<file path="config.mk">
export PLATFORM = asap7
export DESIGN_NAME = alu_operand_sequencer
export DESIGN_NICKNAME = d
export VERILOG_FILES = /design/src/rtl/alu_operand_sequencer.sv
export SDC_FILE = /design/constraint.sdc
export NUM_CORES = 1
export LEC_CHECK = 0
export BUFFER_PORTS_ARGS = -buffer_cell BUFx2_ASAP7_75t_R
export CAP_MARGIN = 25
export CORE_MARGIN = 2
export CORE_UTILIZATION = 55
export CORNER = WC
export DETAILED_ROUTE_END_ITERATION = 10
export GPL_TIMING_DRIVEN = 0
export PLACE_DENSITY_LB_ADDON = 0.3
export SLEW_MARGIN = 0
export SYNTH_ARGS = -nofsm -noshare
export SYNTH_HDL_FRONTEND = slang
export SYNTH_SLANG_ARGS = --single-unit
</file>
<file path="constraint.sdc">
# times in ps, capacitances in fF
create_clock -name clk -period 450 [get_ports clk]
set_input_delay 45 -clock clk [delete_from_list [all_inputs] [get_ports clk]]
set_output_delay 45 -clock clk [all_outputs]
set_load 1 [all_outputs]
</file>
<file path="src/rtl/alu_operand_sequencer.sv">
// ALU operand sequencer: walks one arithmetic request through operand load,
// ALU evaluate and an optional high-byte fix-up pass for indexed addressing.
// All outputs are registered and computed from the state being entered.
module alu_operand_sequencer #(
  parameter int EXEC_CYCLES = 1
) (
  input  logic       clk,
  input  logic       rst,
  input  logic       req_VALID,
  output logic       req_READY,
  input  logic [2:0] req_OP,
  input  logic       req_CARRY_IN,
  input  logic       aluCarry_IN,
  input  logic       abort_IN,
  input  logic       done_ACK,
  output logic       bDataBus_EN,
  output logic       bDataBusInvert_EN,
  output logic       bAddressLow_EN,
  output logic       aSysBus_EN,
  output logic       aZero_EN,
  output logic [1:0] aluOp_OUT,
  output logic       aluCarry_OUT,
  output logic       aluStrobe_OUT,
  output logic       pageCross_OUT,
  output logic       done_VALID,
  output logic       error_OUT,
  output logic       busy_OUT
);

  // Out-of-range strobe lengths collapse to a single cycle.
  localparam int         LAST_I   = ((EXEC_CYCLES >= 1) && (EXEC_CYCLES <= 4)) ? (EXEC_CYCLES - 1) : 0;
  localparam logic [1:0] LAST_CNT = LAST_I[1:0];

  localparam logic [2:0] OP_ADD = 3'd0;
  localparam logic [2:0] OP_SUB = 3'd1;
  localparam logic [2:0] OP_CMP = 3'd2;
  localparam logic [2:0] OP_IDX = 3'd3;
  localparam logic [2:0] OP_INC = 3'd4;

  typedef enum logic [2:0] {
    S_IDLE     = 3'd0,
    S_LOAD     = 3'd1,
    S_EXEC     = 3'd2,
    S_FIX_LOAD = 3'd3,
    S_FIX_EXEC = 3'd4,
    S_DONE     = 3'd5
  } state_t;

  state_t     state_r;
  logic [1:0] cnt_r;
  logic       idx_r;
  logic       carry_r;

  // Operand-load select pattern {bDataBus, bDataBusInvert, bAddressLow, aSysBus, aZero}.
  function automatic logic [4:0] load_sel(input logic [2:0] op);
    case (op)
      OP_ADD:  load_sel = 5'b10010;
      OP_SUB:  load_sel = 5'b01010;
      OP_CMP:  load_sel = 5'b01010;
      OP_IDX:  load_sel = 5'b00110;
      OP_INC:  load_sel = 5'b10001;
      default: load_sel = 5'b00000;
    endcase
  endfunction

  // ALU carry-in for the first pass: CMP/INC force 1, IDX forces 0.
  function automatic logic load_carry(input logic [2:0] op, input logic cin);
    case (op)
      OP_ADD:  load_carry = cin;
      OP_SUB:  load_carry = cin;
      OP_CMP:  load_carry = 1'b1;
      OP_IDX:  load_carry = 1'b0;
      OP_INC:  load_carry = 1'b1;
      default: load_carry = 1'b0;
    endcase
  endfunction

  // Sequencer state machine with registered outputs for the state being entered.
  always_ff @(posedge clk) begin
    if (rst) begin
      state_r           <= S_IDLE;
      cnt_r             <= 2'd0;
      idx_r             <= 1'b0;
      carry_r           <= 1'b0;
      req_READY         <= 1'b1;
      bDataBus_EN       <= 1'b0;
      bDataBusInvert_EN <= 1'b0;
      bAddressLow_EN    <= 1'b0;
      aSysBus_EN        <= 1'b0;
      aZero_EN          <= 1'b0;
      aluOp_OUT         <= 2'd0;
      aluCarry_OUT      <= 1'b0;
      aluStrobe_OUT     <= 1'b0;
      pageCross_OUT     <= 1'b0;
      done_VALID        <= 1'b0;
      error_OUT         <= 1'b0;
      busy_OUT          <= 1'b0;
    end else if (abort_IN && (state_r != S_IDLE)) begin
      // Abort takes priority over everything, including done_ACK.
      state_r           <= S_IDLE;
      cnt_r             <= 2'd0;
      idx_r             <= 1'b0;
      carry_r           <= 1'b0;
      req_READY         <= 1'b1;
      bDataBus_EN       <= 1'b0;
      bDataBusInvert_EN <= 1'b0;
      bAddressLow_EN    <= 1'b0;
      aSysBus_EN        <= 1'b0;
      aZero_EN          <= 1'b0;
      aluOp_OUT         <= 2'd0;
      aluCarry_OUT      <= 1'b0;
      aluStrobe_OUT     <= 1'b0;
      pageCross_OUT     <= 1'b0;
      done_VALID        <= 1'b0;
      error_OUT         <= 1'b0;
      busy_OUT          <= 1'b0;
    end else begin
      // Per-cycle strobes default low; pageCross_OUT holds until DONE is left.
      req_READY         <= 1'b0;
      bDataBus_EN       <= 1'b0;
      bDataBusInvert_EN <= 1'b0;
      bAddressLow_EN    <= 1'b0;
      aSysBus_EN        <= 1'b0;
      aZero_EN          <= 1'b0;
      aluOp_OUT         <= 2'd0;
      aluCarry_OUT      <= 1'b0;
      aluStrobe_OUT     <= 1'b0;
      done_VALID        <= 1'b0;
      error_OUT         <= 1'b0;
      busy_OUT          <= 1'b1;
      case (state_r)
        S_IDLE: begin
          if (req_VALID && req_READY && (req_OP <= OP_INC)) begin
            state_r      <= S_LOAD;
            idx_r        <= (req_OP == OP_IDX);
            carry_r      <= load_carry(req_OP, req_CARRY_IN);
            aluCarry_OUT <= load_carry(req_OP, req_CARRY_IN);
            {bDataBus_EN, bDataBusInvert_EN, bAddressLow_EN, aSysBus_EN, aZero_EN} <= load_sel(req_OP);
          end else if (req_VALID && req_READY) begin
            // Illegal op: complete the handshake, flag it, stay idle.
            error_OUT <= 1'b1;
            req_READY <= 1'b1;
            busy_OUT  <= 1'b0;
          end else begin
            req_READY <= 1'b1;
            busy_OUT  <= 1'b0;
          end
        end
        S_LOAD: begin
          state_r       <= S_EXEC;
          cnt_r         <= 2'd0;
          aluStrobe_OUT <= 1'b1;
          aluCarry_OUT  <= carry_r;
        end
        S_EXEC: begin
          if ((cnt_r == LAST_CNT) && idx_r && aluCarry_IN) begin
            // Low-byte add carried out: increment the high byte.
            state_r       <= S_FIX_LOAD;
            pageCross_OUT <= 1'b1;
            bDataBus_EN   <= 1'b1;
            aZero_EN      <= 1'b1;
            aluCarry_OUT  <= 1'b1;
          end else if (cnt_r == LAST_CNT) begin
            state_r    <= S_DONE;
            done_VALID <= 1'b1;
          end else begin
            cnt_r         <= cnt_r + 2'd1;
            aluStrobe_OUT <= 1'b1;
            aluCarry_OUT  <= carry_r;
          end
        end
        S_FIX_LOAD: begin
          state_r       <= S_FIX_EXEC;
          cnt_r         <= 2'd0;
          aluStrobe_OUT <= 1'b1;
          aluCarry_OUT  <= 1'b1;
        end
        S_FIX_EXEC: begin
          if (cnt_r == LAST_CNT) begin
            state_r    <= S_DONE;
            done_VALID <= 1'b1;
          end else begin
            cnt_r         <= cnt_r + 2'd1;
            aluStrobe_OUT <= 1'b1;
            aluCarry_OUT  <= 1'b1;
          end
        end
        S_DONE: begin
          if (done_ACK) begin
            state_r       <= S_IDLE;
            pageCross_OUT <= 1'b0;
            req_READY     <= 1'b1;
            busy_OUT      <= 1'b0;
          end else begin
            done_VALID <= 1'b1;
          end
        end
        default: begin
          state_r       <= S_IDLE;
          pageCross_OUT <= 1'b0;
          req_READY     <= 1'b1;
          busy_OUT      <= 1'b0;
        end
      endcase
    end
  end

endmodule
</file>
<file path="asap7_excerpts/config.mk">
# From asap7/config.mk (excerpt)
# A value set with ?= is a default, which the design's own settings replace.
export DONT_USE_CELLS          = *x1p*_ASAP7* *xp*_ASAP7*
export DONT_USE_CELLS          += SDF* ICG*
export IO_PLACER_H             ?= M4
export IO_PLACER_V             ?= M5
export PLACE_DENSITY ?= 0.60
export MIN_ROUTING_LAYER       ?= M2
export MIN_CLK_ROUTING_LAYER   ?= M4
export MAX_ROUTING_LAYER       ?= M7
</file>
<file path="asap7_excerpts/tech.lef">
# From asap7/lef/asap7_tech_1x_201209.lef (excerpt)
LAYER M2
  TYPE ROUTING ;
  DIRECTION HORIZONTAL ;
  WIDTH 0.018 ;
  PITCH 0.045 0.036 ;
END M2
LAYER M3
  TYPE ROUTING ;
  DIRECTION VERTICAL ;
  PITCH 0.036 ;
  WIDTH 0.018 ;
END M3
LAYER M4
  TYPE ROUTING ;
  DIRECTION HORIZONTAL ;
  PITCH 0.048 ;
  WIDTH 0.024 ;
END M4
LAYER M5
  TYPE ROUTING ;
  DIRECTION VERTICAL ;
  PITCH 0.048 ;
  WIDTH 0.024 ;
END M5
LAYER M6
  TYPE ROUTING ;
  DIRECTION HORIZONTAL ;
  PITCH 0.064 ;
  WIDTH 0.032 ;
END M6
LAYER M7
  TYPE ROUTING ;
  DIRECTION VERTICAL ;
  PITCH 0.064 ;
  WIDTH 0.032 ;
  TYPE ROUTING ;
  DIRECTION VERTICAL ;
END M7
# From asap7/lef/asap7sc7p5t_28_R_1x_220121a.lef (excerpt)
SITE asap7sc7p5t
  CLASS CORE ;
  SIZE 0.054 BY 0.270 ;
END asap7sc7p5t
</file>
<file path="asap7_excerpts/setRC.tcl">
# From asap7/setRC.tcl (excerpt)
# Resistance in kohm and capacitance in fF, per um of wire. Final timing uses extracted values instead.
set_layer_rc -layer M2 -resistance 4.62311E-02 -capacitance 1.84542E-01
set_layer_rc -layer M3 -resistance 3.63251E-02 -capacitance 1.53955E-01
set_layer_rc -layer M4 -resistance 2.03083E-02 -capacitance 1.89434E-01
set_layer_rc -layer M5 -resistance 1.93005E-02 -capacitance 1.71593E-01
set_layer_rc -layer M6 -resistance 1.18619E-02 -capacitance 1.76146E-01
set_layer_rc -layer M7 -resistance 1.25311E-02 -capacitance 1.47030E-01
set_wire_rc -signal -resistance 3.23151E-02 -capacitance 1.73323E-01
set_wire_rc -clock -resistance 5.13971E-02 -capacitance 1.44549E-01
</file>
<file path="asap7_excerpts/cells.lib">
/* Parts of the Liberty data used for synthesis and timing (excerpt, values as in the source). It
   holds, for a selection of cell families, the type with the most total area after synthesis of the
   first run. Some cells of the worst setup path after synthesis of the first run are included. Some
   of that path's arcs have their delay table, with only the index points near the path's slews and
   loads. Of an arc's conditions, only those that set its delay on the path are kept. The other
   tables are samples, cut to their first index points. Units and nominal conditions, the same in
   each file, are given once. Everything else is left out. */
/* asap7/lib/NLDM/asap7sc7p5t_AO_RVT_SS_nldm_211120.lib.gz */
library (asap7sc7p5t_AO_RVT_SS_nldm_211120) {
  delay_model : table_lookup;
  capacitive_load_unit (1,ff);
  leakage_power_unit : "1pW";
  time_unit : "1ps";
  voltage_unit : "1V";
  nom_temperature : 100;
  nom_voltage : 0.63;
  operating_conditions (PVT_0P63V_100C) {
    process : 1;
    temperature : 100;
    voltage : 0.63;
  }
  lu_table_template (delay_template_7x7_x1) {
    variable_1 : input_net_transition;
    variable_2 : total_output_net_capacitance;
  }
  cell (AOI21x1_ASAP7_75t_R) {
    area : 0.11664;
    pin (Y) {
      direction : output;
      function : "(!A1 * !B) + (!A2 * !B)";
      timing () {
        related_pin : "A2";
        timing_sense : negative_unate;
        timing_type : combinational;
        cell_rise (delay_template_7x7_x1) {
          index_1 ("10, 20, 40, 80");
          index_2 ("0.72, 1.44, 2.88");
          values ( \
            "16.2542, 20.8773, 30.0598", \
            "18.8221, 23.4439, 32.6812", \
            "22.8421, 28.1972, 37.7186", \
            "28.2825, 34.9589, 46.445" \
          );
        }
      }
    }
    pin (A1) {
      direction : input;
      capacitance : 1.02945;
    }
    pin (A2) {
      direction : input;
      capacitance : 0.885352;
    }
    pin (B) {
      direction : input;
      capacitance : 1.06635;
    }
  }
}
/* asap7/lib/NLDM/asap7sc7p5t_INVBUF_RVT_SS_nldm_220122.lib.gz */
library (asap7sc7p5t_INVBUF_RVT_SS_nldm_211120) {
  lu_table_template (delay_template_7x7_x1) {
    variable_1 : input_net_transition;
    variable_2 : total_output_net_capacitance;
  }
  cell (BUFx6f_ASAP7_75t_R) {
    area : 0.1458;
    pin (Y) {
      direction : output;
      function : "A";
      timing () {
        related_pin : "A";
        timing_sense : positive_unate;
        timing_type : combinational;
        cell_rise (delay_template_7x7_x1) {
          index_1 ("20, 40, 80");
          index_2 ("2.88, 5.76, 11.52");
          values ( \
            "26.0903, 29.8465, 36.5101", \
            "32.6793, 36.4116, 43.1712", \
            "41.9632, 45.89, 52.7456" \
          );
        }
      }
    }
    pin (A) {
      direction : input;
      capacitance : 1.11924;
    }
  }
  cell (INVx1_ASAP7_75t_R) {
    area : 0.04374;
    pin (Y) {
      direction : output;
      function : "!A";
      timing () {
        related_pin : "A";
        timing_sense : negative_unate;
        timing_type : combinational;
        cell_fall (delay_template_7x7_x1) {
          index_1 ("40, 80");
          index_2 ("1.44, 2.88");
          values ( \
            "23.5335, 31.9242", \
            "32.2549, 44.0278" \
          );
        }
      }
    }
    pin (A) {
      direction : input;
      capacitance : 0.578766;
    }
  }
}
/* asap7/lib/NLDM/asap7sc7p5t_OA_RVT_SS_nldm_211120.lib.gz */
library (asap7sc7p5t_OA_RVT_SS_nldm_211120) {
  lu_table_template (delay_template_7x7_x1) {
    variable_1 : input_net_transition;
    variable_2 : total_output_net_capacitance;
  }
  power_lut_template (power_template_7x7_x1) {
    variable_1 : input_transition_time;
    variable_2 : total_output_net_capacitance;
  }
  cell (OA21x2_ASAP7_75t_R) {
    area : 0.10206;
    leakage_power () {
      value : 2495.68;
    }
    pin (Y) {
      direction : output;
      function : "(A1 * B) + (A2 * B)";
      timing () {
        related_pin : "B";
        timing_sense : positive_unate;
        timing_type : combinational;
        when : "(A1 * !A2)";
        cell_rise (delay_template_7x7_x1) {
          index_1 ("10, 20, 40");
          index_2 ("1.44, 2.88");
          values ( \
            "32.7354, 38.5181", \
            "35.238, 41.0318", \
            "40.1875, 45.9779" \
          );
        }
      }
      internal_power () {
        related_pin : "B";
        when : "(!A1 * A2)";
        rise_power (power_template_7x7_x1) {
          index_1 ("5, 10, 20");
          index_2 ("1.44, 2.88");
          values ( \
            "0.137654, 0.143701", \
            "0.135728, 0.141562", \
            "0.132475, 0.137758" \
          );
        }
      }
    }
    pin (A1) {
      direction : input;
      capacitance : 0.513005;
    }
    pin (A2) {
      direction : input;
      capacitance : 0.542924;
    }
    pin (B) {
      direction : input;
      capacitance : 0.531608;
    }
  }
}
/* asap7/lib/NLDM/asap7sc7p5t_SEQ_RVT_SS_nldm_220123.lib */
library (asap7sc7p5t_SEQ_RVT_SS_nldm_220123) {
  lu_table_template (delay_template_7x7) {
    variable_1 : input_net_transition;
    variable_2 : total_output_net_capacitance;
  }
  power_lut_template (passive_power_template_7x1) {
    variable_1 : input_transition_time;
  }
  cell (DFFHQNx1_ASAP7_75t_R) {
    area : 0.2916;
    leakage_power () {
      value : 3148.24;
    }
    pin (QN) {
      direction : output;
      function : "IQN";
      timing () {
        related_pin : "CLK";
        timing_sense : non_unate;
        timing_type : rising_edge;
        cell_rise (delay_template_7x7) {
          index_1 ("5, 10");
          index_2 ("2.88, 5.76");
          values ( \
            "89.0468, 110.158", \
            "90.8545, 111.962" \
          );
        }
      }
    }
    pin (CLK) {
      direction : input;
      capacitance : 0.446638;
      internal_power () {
        when : "(!D * !QN)";
        fall_power (passive_power_template_7x1) {
          index_1 ("5, 10, 20");
          values ( \
            "0.451302, 0.449199, 0.445102" \
          );
        }
      }
    }
    pin (D) {
      direction : input;
      capacitance : 0.524726;
    }
    ff (IQN,IQNN) {
      clocked_on : "CLK";
      next_state : "!D";
    }
  }
}
/* asap7/lib/NLDM/asap7sc7p5t_SIMPLE_RVT_SS_nldm_211120.lib.gz */
library (asap7sc7p5t_SIMPLE_RVT_SS_nldm_211120) {
  lu_table_template (delay_template_7x7_x1) {
    variable_1 : input_net_transition;
    variable_2 : total_output_net_capacitance;
  }
  cell (AND2x2_ASAP7_75t_R) {
    area : 0.08748;
    leakage_power () {
      value : 2258.46;
    }
    pin (Y) {
      direction : output;
      function : "(A * B)";
    }
    pin (A) {
      direction : input;
      capacitance : 0.447496;
    }
    pin (B) {
      direction : input;
      capacitance : 0.490388;
    }
  }
  cell (AND3x1_ASAP7_75t_R) {
    area : 0.08748;
    pin (Y) {
      direction : output;
      function : "(A * B * C)";
      timing () {
        related_pin : "C";
        timing_sense : positive_unate;
        timing_type : combinational;
        cell_rise (delay_template_7x7_x1) {
          index_1 ("10, 20");
          index_2 ("0.72, 1.44");
          values ( \
            "35.3801, 41.2775", \
            "37.4584, 43.3285" \
          );
        }
      }
    }
    pin (A) {
      direction : input;
      capacitance : 0.548668;
    }
    pin (B) {
      direction : input;
      capacitance : 0.511133;
    }
    pin (C) {
      direction : input;
      capacitance : 0.510343;
    }
  }
  cell (OR3x1_ASAP7_75t_R) {
    area : 0.08748;
    pin (Y) {
      direction : output;
      function : "(A) + (B) + (C)";
      timing () {
        related_pin : "C";
        timing_sense : positive_unate;
        timing_type : combinational;
        cell_fall (delay_template_7x7_x1) {
          index_1 ("40, 80, 160");
          index_2 ("0.72, 1.44");
          values ( \
            "49.9615, 55.4759", \
            "55.8616, 61.5917", \
            "63.9555, 70.0792" \
          );
        }
      }
    }
    pin (A) {
      direction : input;
      capacitance : 0.549179;
    }
    pin (B) {
      direction : input;
      capacitance : 0.510903;
    }
    pin (C) {
      direction : input;
      capacitance : 0.511424;
    }
  }
}
</file>
* Use of the excerpt's cells after synthesis of the first run
** Cells by type
- DFFHQNx1 :: count 19, total area 5.540 um^2
- OA21x2 :: count 13, total area 1.327 um^2
- AND2x2 :: count 12, total area 1.050 um^2
- INVx1 :: count 24, total area 1.050 um^2
- AND3x1 :: count 11, total area 0.962 um^2
- BUFx6f :: count 3, total area 0.437 um^2
- AOI21x1 :: count 2, total area 0.233 um^2
- OR3x1 :: count 1, total area 0.087 um^2
- other types (21) :: count 47, total area 5.132 um^2
- all cells :: count 132, total area 15.819 um^2

* Worst setup path after synthesis of the first run, arc by arc
Ideal clock, no wire load.
** Launch
- Path kind :: reg2reg
- Launch clock arrival :: 0.0 ps
** Arcs
- DFFHQNx1 :: pins CLK -> QN, edges rise -> rise, input slew 0.0 ps, fanout 6, load 4.19 fF, cell delay 96.8 ps, arrival at the output 96.8 ps
- INVx1 :: pins A -> Y, edges rise -> fall, input slew 76.3 ps, fanout 5, load 2.53 fF, cell delay 40.1 ps, arrival at the output 136.9 ps
- OR3x1 :: pins C -> Y, edges fall -> fall, input slew 42.9 ps, fanout 2, load 1.40 fF, cell delay 55.6 ps, arrival at the output 192.5 ps
- AOI21x1 :: pins A2 -> Y, edges fall -> rise, input slew 25.9 ps, fanout 4, load 2.36 fF, cell delay 30.8 ps, arrival at the output 223.3 ps
- BUFx6f :: pins A -> Y, edges rise -> rise, input slew 45.5 ps, fanout 10, load 4.66 fF, cell delay 36.3 ps, arrival at the output 259.6 ps
- AND3x1 :: pins C -> Y, edges rise -> rise, input slew 18.4 ps, fanout 2, load 0.98 fF, cell delay 39.2 ps, arrival at the output 298.8 ps
- OA21x2 :: pins B -> Y, edges rise -> rise, input slew 23.7 ps, fanout 1, load 0.52 fF, cell delay 32.5 ps, arrival at the output 331.3 ps
** At the end point
- Arrival time :: 331.3 ps
- Data required time :: 421.7 ps
- Path slack :: 90.4 ps

==> key figures, run 1 <==
Clock tree
  – Total setup buffers inserted after CTS: 0
  – Max Root-Sink Buffers: 2
  – Hold Buf Count CTS: 0
  – Htree depth: 1
  – Clk root buf: BUFx2
  – Clk pin slew, worst setup/hold paths: between 50 and 60 ps
  – TritonCTS clock tree: done
  – Worst skew pair latency: between 60 and 70 ps
  – CTS buffer count: 3
  – Post-CTS sizing: 0
  – Clk sinks: 19

Floorplanning
  – Die area: 87.7 sq um
  – # rows: 19
  – Die Y: 9.36 microns
  – Core ar.: between 20 and 30 sq um
  – Initial Utilization: approximately three fifths
  – Ports: 24
  – Die width: approximately 9.4 microns

Route
  – M4 WL: roughly 20 microns
  – Wire per inst: ~1.4 microns
  – Antenna-violating nets left: 0
  – DR iter-0 viols: 37
  – M3 wire len: 131 microns
  – Pre-Repair DR Iteration Count: 3
  – Total number of vias: approximately 1100
  – Drt drc: 0
  – Final WL: 278 microns
  – WL M2: roughly 110 microns
  – Vias per inst: ~5.8

Critical path
  – Kind of critical path: flop to flop
  – Crit path cell chain: INVx1 -> OR3x1 -> AOI21x1 -> BUFx6f -> AND3x1 -> OA21x2
  – CP Max Fanout: 10
  – Startpoint Class: flop
  – Worst Path Arrival: 455 ps
  – RR Startpoint: state_r[2]
  – Critical Path RT: around 500 ps
  – FF-to-FF setup slack: 42 ps
  – Crit path max-delay family: flip-flops
  – Slowest stage cell, crit path: DFFHQNx1
  – CP startpoint: state_r[2]
  – Crit. End Element: flop
  – Crit path buf inv count: 2
  – Crit path largest cell delay: around 120 ps

STA
  – Final Hold Viols: 0
  – Setup TNS: 0 ps
  – Max Transition Viols Final: 0
  – Crit path time final: around 410 ps
  – Setup repair after global routing missed its margin: no
  – Fmax: around 2500 MHz
  – Worst Max-Slew Pin Slew: roughly 98 ps
  – Clock Skew: approximately 6.8 ps
  – Final worst slack: around 42 ps
  – Rel. slew slack: around 69%
  – Post-route clock period utilization: 90.6%
  – Setup violators final: 0

Yosys
  – Seq cells post-synth: 19
  – Synth Instances: around 130
  – Synth Cell Area: ~16 sq um
  – Yosys cell types: 29
  – Synth warn: 1
  – Syn_area_per_cell: between 0.1 and 0.15 sq um
  – Seq/Total Area, Yosys: a little over a third

Placed design
  – Port Buffers: 21
  – GPL Wtd Cong: approximately 0.48
  – Pre-CTS setup slack: 53.1 ps
  – Dpl hpwl: about 230 microns

Final layout
  – Nets@finish: ~170
  – Commonest non-fill, non-tap cell in the layout: BUFx2
  – Most frequent cells in the layout: BUFx2 (30), INVx1 (24), DFFHQNx1 (19)
  – Fraction of layout cells with a size suffix above 1: a little under half
  – Diode count: 0
  – Area Growth Syn to Fin: 18.8%

Worst hold path
  – Hold crit path type: input port to flop
  – HP Start: req_OP[0]

Global routing
  – Pin count of the biggest net entering global routing: 11
  – GR Overflow Total: 0
  – Overall routing resource usage: a little over 4%
  – Vias in the first global route: approximately 1100
  – First-pass GRT wire length: 464 microns

Flow run
  – Max_cap viols: 0

Power and ir drop
  – PD cells: just under 8000 nW/um^2
  – Worst VDD drop: ~0.0043 V
  – Static Leak: roughly 270 nW

Outcome
  – Status: finished, final reports clean
[report_power, final]
part           internal (mW)  switching, mW
logic                 0.0390         0.0320
registers             0.0534        0.00538
clock network        0.00705         0.0117
total                 0.0995         0.0490
[routing by layer]
layer	vias to the layer above	track usage (%)	share of wire (%)
M7	-	0	0
M6	0	0	0
M5	0	1.87	5.8
M4	17	1.48	7.2
M3	68	8.04	47
M2	570	8.16	40
M1	481	-	-
[synth_stat cells (all sizes together)]
master  count  share of area, %
NAND2       6               3.3
OA21       13               8.4
XOR2        1               1.0
AND5        2               2.6
OR5         1              0.74
AO32        4               2.9
OR3         1              0.55
AND2       13               7.6
DFFHQN     19                35
TIELO       1              0.28
MAJ         1              0.83
AO221       2               1.9
OR4         1              0.74
OA211       4               2.9
BUF        12               8.9
AOI21       2               1.5
INV        25               7.3
OAI21       1              0.74
AND3       11               6.1
NOR2        4               2.2
AO21        8               4.4
[kinds of logic (layout without fill, tap and decap cells)]
group / count (synthesis) / after routing / synth area share [%]
AOI/OAI and AO/OA: 34 / 34 / 22.9
buffers and inverters: 37 / 62 / 16.2
other: 1 / 2 / 0.276
adders and majority gates: 1 / 1 / 0.829
and+or+nand+nor: 39 / 39 / 23.8
DFF: 19 / 19 / 35.0
xor gates and xnor gates: 1 / 1 / 1.01
[flip-flops by register name, summed over array words and instances (netlist names)]
signal	cells
aSysBus_EN	1
aZero_EN	1
aluCarry_OUT	1
aluStrobe_OUT	1
bAddressLow_EN	1
bDataBusInvert_EN	1
bDataBus_EN	1
busy_OUT	1
carry_r	1
cnt_r	2
done_VALID	1
error_OUT	1
idx_r	1
pageCross_OUT	1
req_READY	1
state_r	3
[layout make-up]
cell class / count / area, sq um
clock buffer: 4 / 0.292
fill: 131 / 8.35
inverter: 25 / 1.15
multi-input combinational: 75 / 7.67
timing repair buffer: 21 / 1.53
sequential: 19 / 5.54
buffer: 12 / 1.41
tap: 38 / 1.11
tie: 2 / 0.0875
[worst reg2reg max path: cells and delay by family, from the launching register on]
| family | cells | stage delay [ps] |
|---|---|---|
| flops | 1 | 124 |
| compound gates | 2 | 71 |
| simple gates | 2 | 102 |
| buf+inv | 2 | 90 |
[final timing paths]
path         cells past startpoint             end
min reg2reg                      2         carry_r
max                              6        aZero_EN
min                              2  bAddressLow_EN
max reg2reg                      6        aZero_EN
[through the flow]
stage	hold WS (ps)	total power [mW]	cell area [sq um]	std cells	utilization [%]
global placement	87.3	0.132	18.5	192	68.2
global route	2.18	0.155	18.8	196	69.2
floorplan	47.9	0.119	15.9	133	-
detailed placement	88.9	0.132	18.5	192	68.2
finish	8.49	0.149	18.8	196	69.2
CTS	6.82	0.149	18.8	196	69.2
Note: power is estimated with default switching activity, not from simulation.
==> run 2, diff against run 1 <==
ABC_AREA = 1   (was default)
CORE_ASPECT_RATIO = 0.9   (was default)
MAX_ROUTING_LAYER = M5   (was default)
==> run 2 against run 1 <==
  * Critical path depth did not move
  * Sequential share of layout area rose by 0.25 points
  * Clock-buffer cell count did not move
  * Clock power barely moved
  * Largest cell class unchanged
  * Combinational power rose by 15%
  * Utilization fell by 0.29 points
  * Sequential power rose by 3%
  * Worst setup slack got worse by 15 ps
  * Die area fell by 0.31%
  * Largest power group unchanged
  * Synthesized cell count rose by 3.0%
  * Critical endpoint is now carry_r
  * Hold slack improved by 2.2 ps
  * Non-clock buffer count fell by 9
==> key figures, run 2 <==
STA
  – Setup repair after global routing missed its margin: no (unchanged)
  – Worst Max-Slew Pin Slew: 156 ps (was 98.4 ps)
  – Setup violators final: 0 (unchanged)
  – Max Transition Viols Final: 0 (unchanged)
  – Post-route clock period utilization: 94.0% (was 90.6%)
  – Crit path time final: 423 ps (was 408 ps)
  – Fmax: 2360 MHz (was 2450 MHz)
  – Hold WS: 10.7 ps (was 8.49 ps)
  – Clock Skew: 6.10 ps (was 6.81 ps)
  – Rel. slew slack: 51.3% (was 69.2%)
  – Setup TNS: 0 ps (unchanged)
  – Final Hold Viols: 0 (unchanged)

Critical path
  – Critical Path RT: 495 ps (was 498 ps)
  – Startpoint Class: flop (unchanged)
  – Worst Path Arrival: 468 ps (was 455 ps)
  – CP startpoint: state_r[2] (unchanged)
  – CP Max Fanout: 8 (was 10)
  – RR Startpoint: state_r[2] (unchanged)
  – Kind of critical path: flop to flop (unchanged)
  – Crit. End Element: flop (unchanged)

Final layout
  – Most frequent cells in the layout: INVx1 (30), BUFx2 (27), DFFHQNx1 (19) (was BUFx2 (30), INVx1 (24), DFFHQNx1 (19))
  – Fraction of layout cells with a size suffix above 1: 27.2% (was 46.2%)
  – Diode count: 0 (unchanged)
  – Commonest non-fill, non-tap cell in the layout: INVx1 (was BUFx2)
  – Sequential Area: 5.54 sq um (unchanged)
  – Nets@finish: 173 (was 169)
  – Largest register by flop count: state_r (unchanged)
  – Area Growth Syn to Fin: 18.6% (was 18.8%)
  – Biggest regs: state_r: 3 flops, cnt_r: 2 flops (unchanged)
  – Number of flip-flops in the largest register: 3 (unchanged)
  – Fill count: 138 (was 131)
  – Multi-input logic area: 8.24 sq um (was 7.67 sq um)

Route
  – Pre-Repair DR Iteration Count: 2 (was 3)
  – Wire per inst: 1.26 microns (was 1.42 microns)
  – Antenna-violating nets left: 0 (unchanged)
  – WL M2: 92 microns (was 110 microns)
  – Drt drc: 0 (unchanged)
  – M3 wire len: 111 microns (was 131 microns)
  – Top sig layer: M5 (unchanged)
  – Total number of vias: 1049 (was 1136)
  – Final WL: 250 microns (was 278 microns)
  – Vias per inst: 5.30 (was 5.80)
  – DR iter-0 viols: 10 (was 37)
  – M4 WL: 29 microns (was 20 microns)

Floorplanning
  – Ports: 24 (unchanged)
  – # rows: 18 (was 19)
  – Die Y: 9.07 microns (was 9.36 microns)
  – Core ar.: 27.0 sq um (was 27.1 sq um)
  – Die area: 87.4 sq um (was 87.7 sq um)
  – Die width: 9.63 microns (was 9.36 microns)
  – Initial Utilization: 58.1% (was 58.3%)

Worst hold path
  – Hold crit path type: input port to flop (unchanged)
  – HP Start: rst (was req_OP[0])

Yosys
  – Seq/Total Area, Yosys: 35.3% (was 35.0%)
  – Syn_area_per_cell: 0.116 sq um (was 0.120 sq um)
  – Top-count cell post-synth: INVx1 (unchanged)
  – Synth top cells by count: INVx1 (30), DFFHQNx1 (19), AOI21x1 (16), NOR2x1 (15), NAND2x1 (14) (was INVx1 (24), DFFHQNx1 (19), OA21x2 (13), AND2x2 (12), AND3x1 (11))
  – FFs w/ async S/R, synth: 0% (unchanged)
  – Post-synth top area share: 35.3% (was 35.0%)
  – Synth Cell Area: 15.7 sq um (was 15.8 sq um)
  – Main area contributors after synthesis: DFFHQNx1 (35%), AOI21x1 (12%), INVx1 (8.3%) (was DFFHQNx1 (35%), OA21x2 (8.4%), AND2x2 (6.6%))
  – Top_reg_cell synth: DFFHQNx1 (unchanged)
  – Synth Instances: 136 (was 132)
  – Seq cells post-synth: 19 (unchanged)
  – Cell taking the most area after synthesis: DFFHQNx1 (unchanged)
  – Yosys cell types: 21 (was 29)
  – Synth warn: 1 (unchanged)

Clock tree
  – Clk pin slew, worst setup/hold paths: 49 ps (was 51 ps)
  – Total setup buffers inserted after CTS: 0 (unchanged)
  – Hold Buf Count CTS: 0 (unchanged)
  – TritonCTS clock tree: done (unchanged)
  – Post-CTS sizing: 0 (unchanged)
  – Clk sinks: 19 (unchanged)
  – Htree depth: 1 (unchanged)
  – Worst skew pair latency: 67 ps (was 68 ps)
  – Clk root buf: BUFx2 (unchanged)
  – CTS buffer count: 3 (unchanged)
  – Max Root-Sink Buffers: 2 (unchanged)

Global routing
  – GR Overflow Total: 0 (unchanged)
  – Pin count of the biggest net entering global routing: 11 (unchanged)
  – First-pass GRT wire length: 430 microns (was 464 microns)
  – Overall routing resource usage: 5.06% (was 4.02%)
  – Vias in the first global route: 1048 (was 1066)

Outcome
  – Status: finished, final reports clean (unchanged)

Flow run
  – Max_cap viols: 0 (unchanged)

Power and ir drop
  – PD cells: 8620 nW/um^2 (was 7920 nW/um^2)
  – Worst VDD drop: 0.00507 V (was 0.00429 V)
  – Static Leak: 220 nW (was 271 nW)

Placed design
  – Dpl hpwl: 222 microns (was 227 microns)
  – Port Buffers: 21 (unchanged)
  – GPL Wtd Cong: 0.540 (was 0.484)
[run 2: area by class of cell]
type	count	area share, %
clock buffer	4	1.56
timing repair buffer	21	8.22
buffer	3	1.56
tie	2	0.469
sequential	19	29.7
inverter	34	8.61
multi-input combinational	79	44.2
tap	36	5.63
[run 2: worst max-delay path, cell delays in order, from the launching register on]
cell	delay, ps
DFFHQNx1	112
INVx1	54
NOR2x2	47
INVx4	27
AOI21x1	80
INVx4	51
AOI21x1	27
[run 2: cells by family (layout without fill, tap and decap cells)]
kind of cell	after synthesis	after routing	share of synthesized area (%)
simple gates	49	49	30.6
buf+inv	37	62	12.1
compound gates	30	30	21.8
flops	19	19	35.3
other cells	1	2	0.278
[run 2: through the flow]
step / util (%) / instance area [sq um] / power (mW) / setup slack [ps] / cells
after floorplan: - / 15.8 / 0.131 / 67.5 / 137
after global placement: 67.9 / 18.3 / 0.144 / 38.6 / 194
after detailed placement: 67.9 / 18.3 / 0.145 / 36.6 / 194
after CTS: 68.9 / 18.6 / 0.162 / 25.3 / 198
after global routing: 68.9 / 18.6 / 0.168 / 8.04 / 198
final: 68.9 / 18.6 / 0.161 / 27.1 / 198
[run 2: path summary, 6_finish.rpt]
path / to / slack [ps] / cells past startpoint
hold reg to reg: pageCross_OUT / 78 / 1
setup / recovery: carry_r / 27 / 6
hold / removal: error_OUT / 11 / 3
setup reg to reg: carry_r / 27 / 6
[run 2: layer usage]
| layer | GRT usage (%) | vias up |
|---|---|---|
| M7 | - | - |
| M6 | - | 0 |
| M5 | 1.99 | 0 |
| M4 | 2.90 | 17 |
| M3 | 7.05 | 39 |
| M2 | 7.29 | 530 |
| M1 | - | 463 |
[run 2: power by group]
| group | leakage (nW) | total (mW) | internal (mW) | switching, mW |
|---|---|---|---|---|
| Clock | 3.77 | 0.0186 | 0.00705 | 0.0115 |
| Combinational | 166 | 0.0818 | 0.0299 | 0.0517 |
| Sequential | 50.1 | 0.0603 | 0.0544 | 0.00588 |
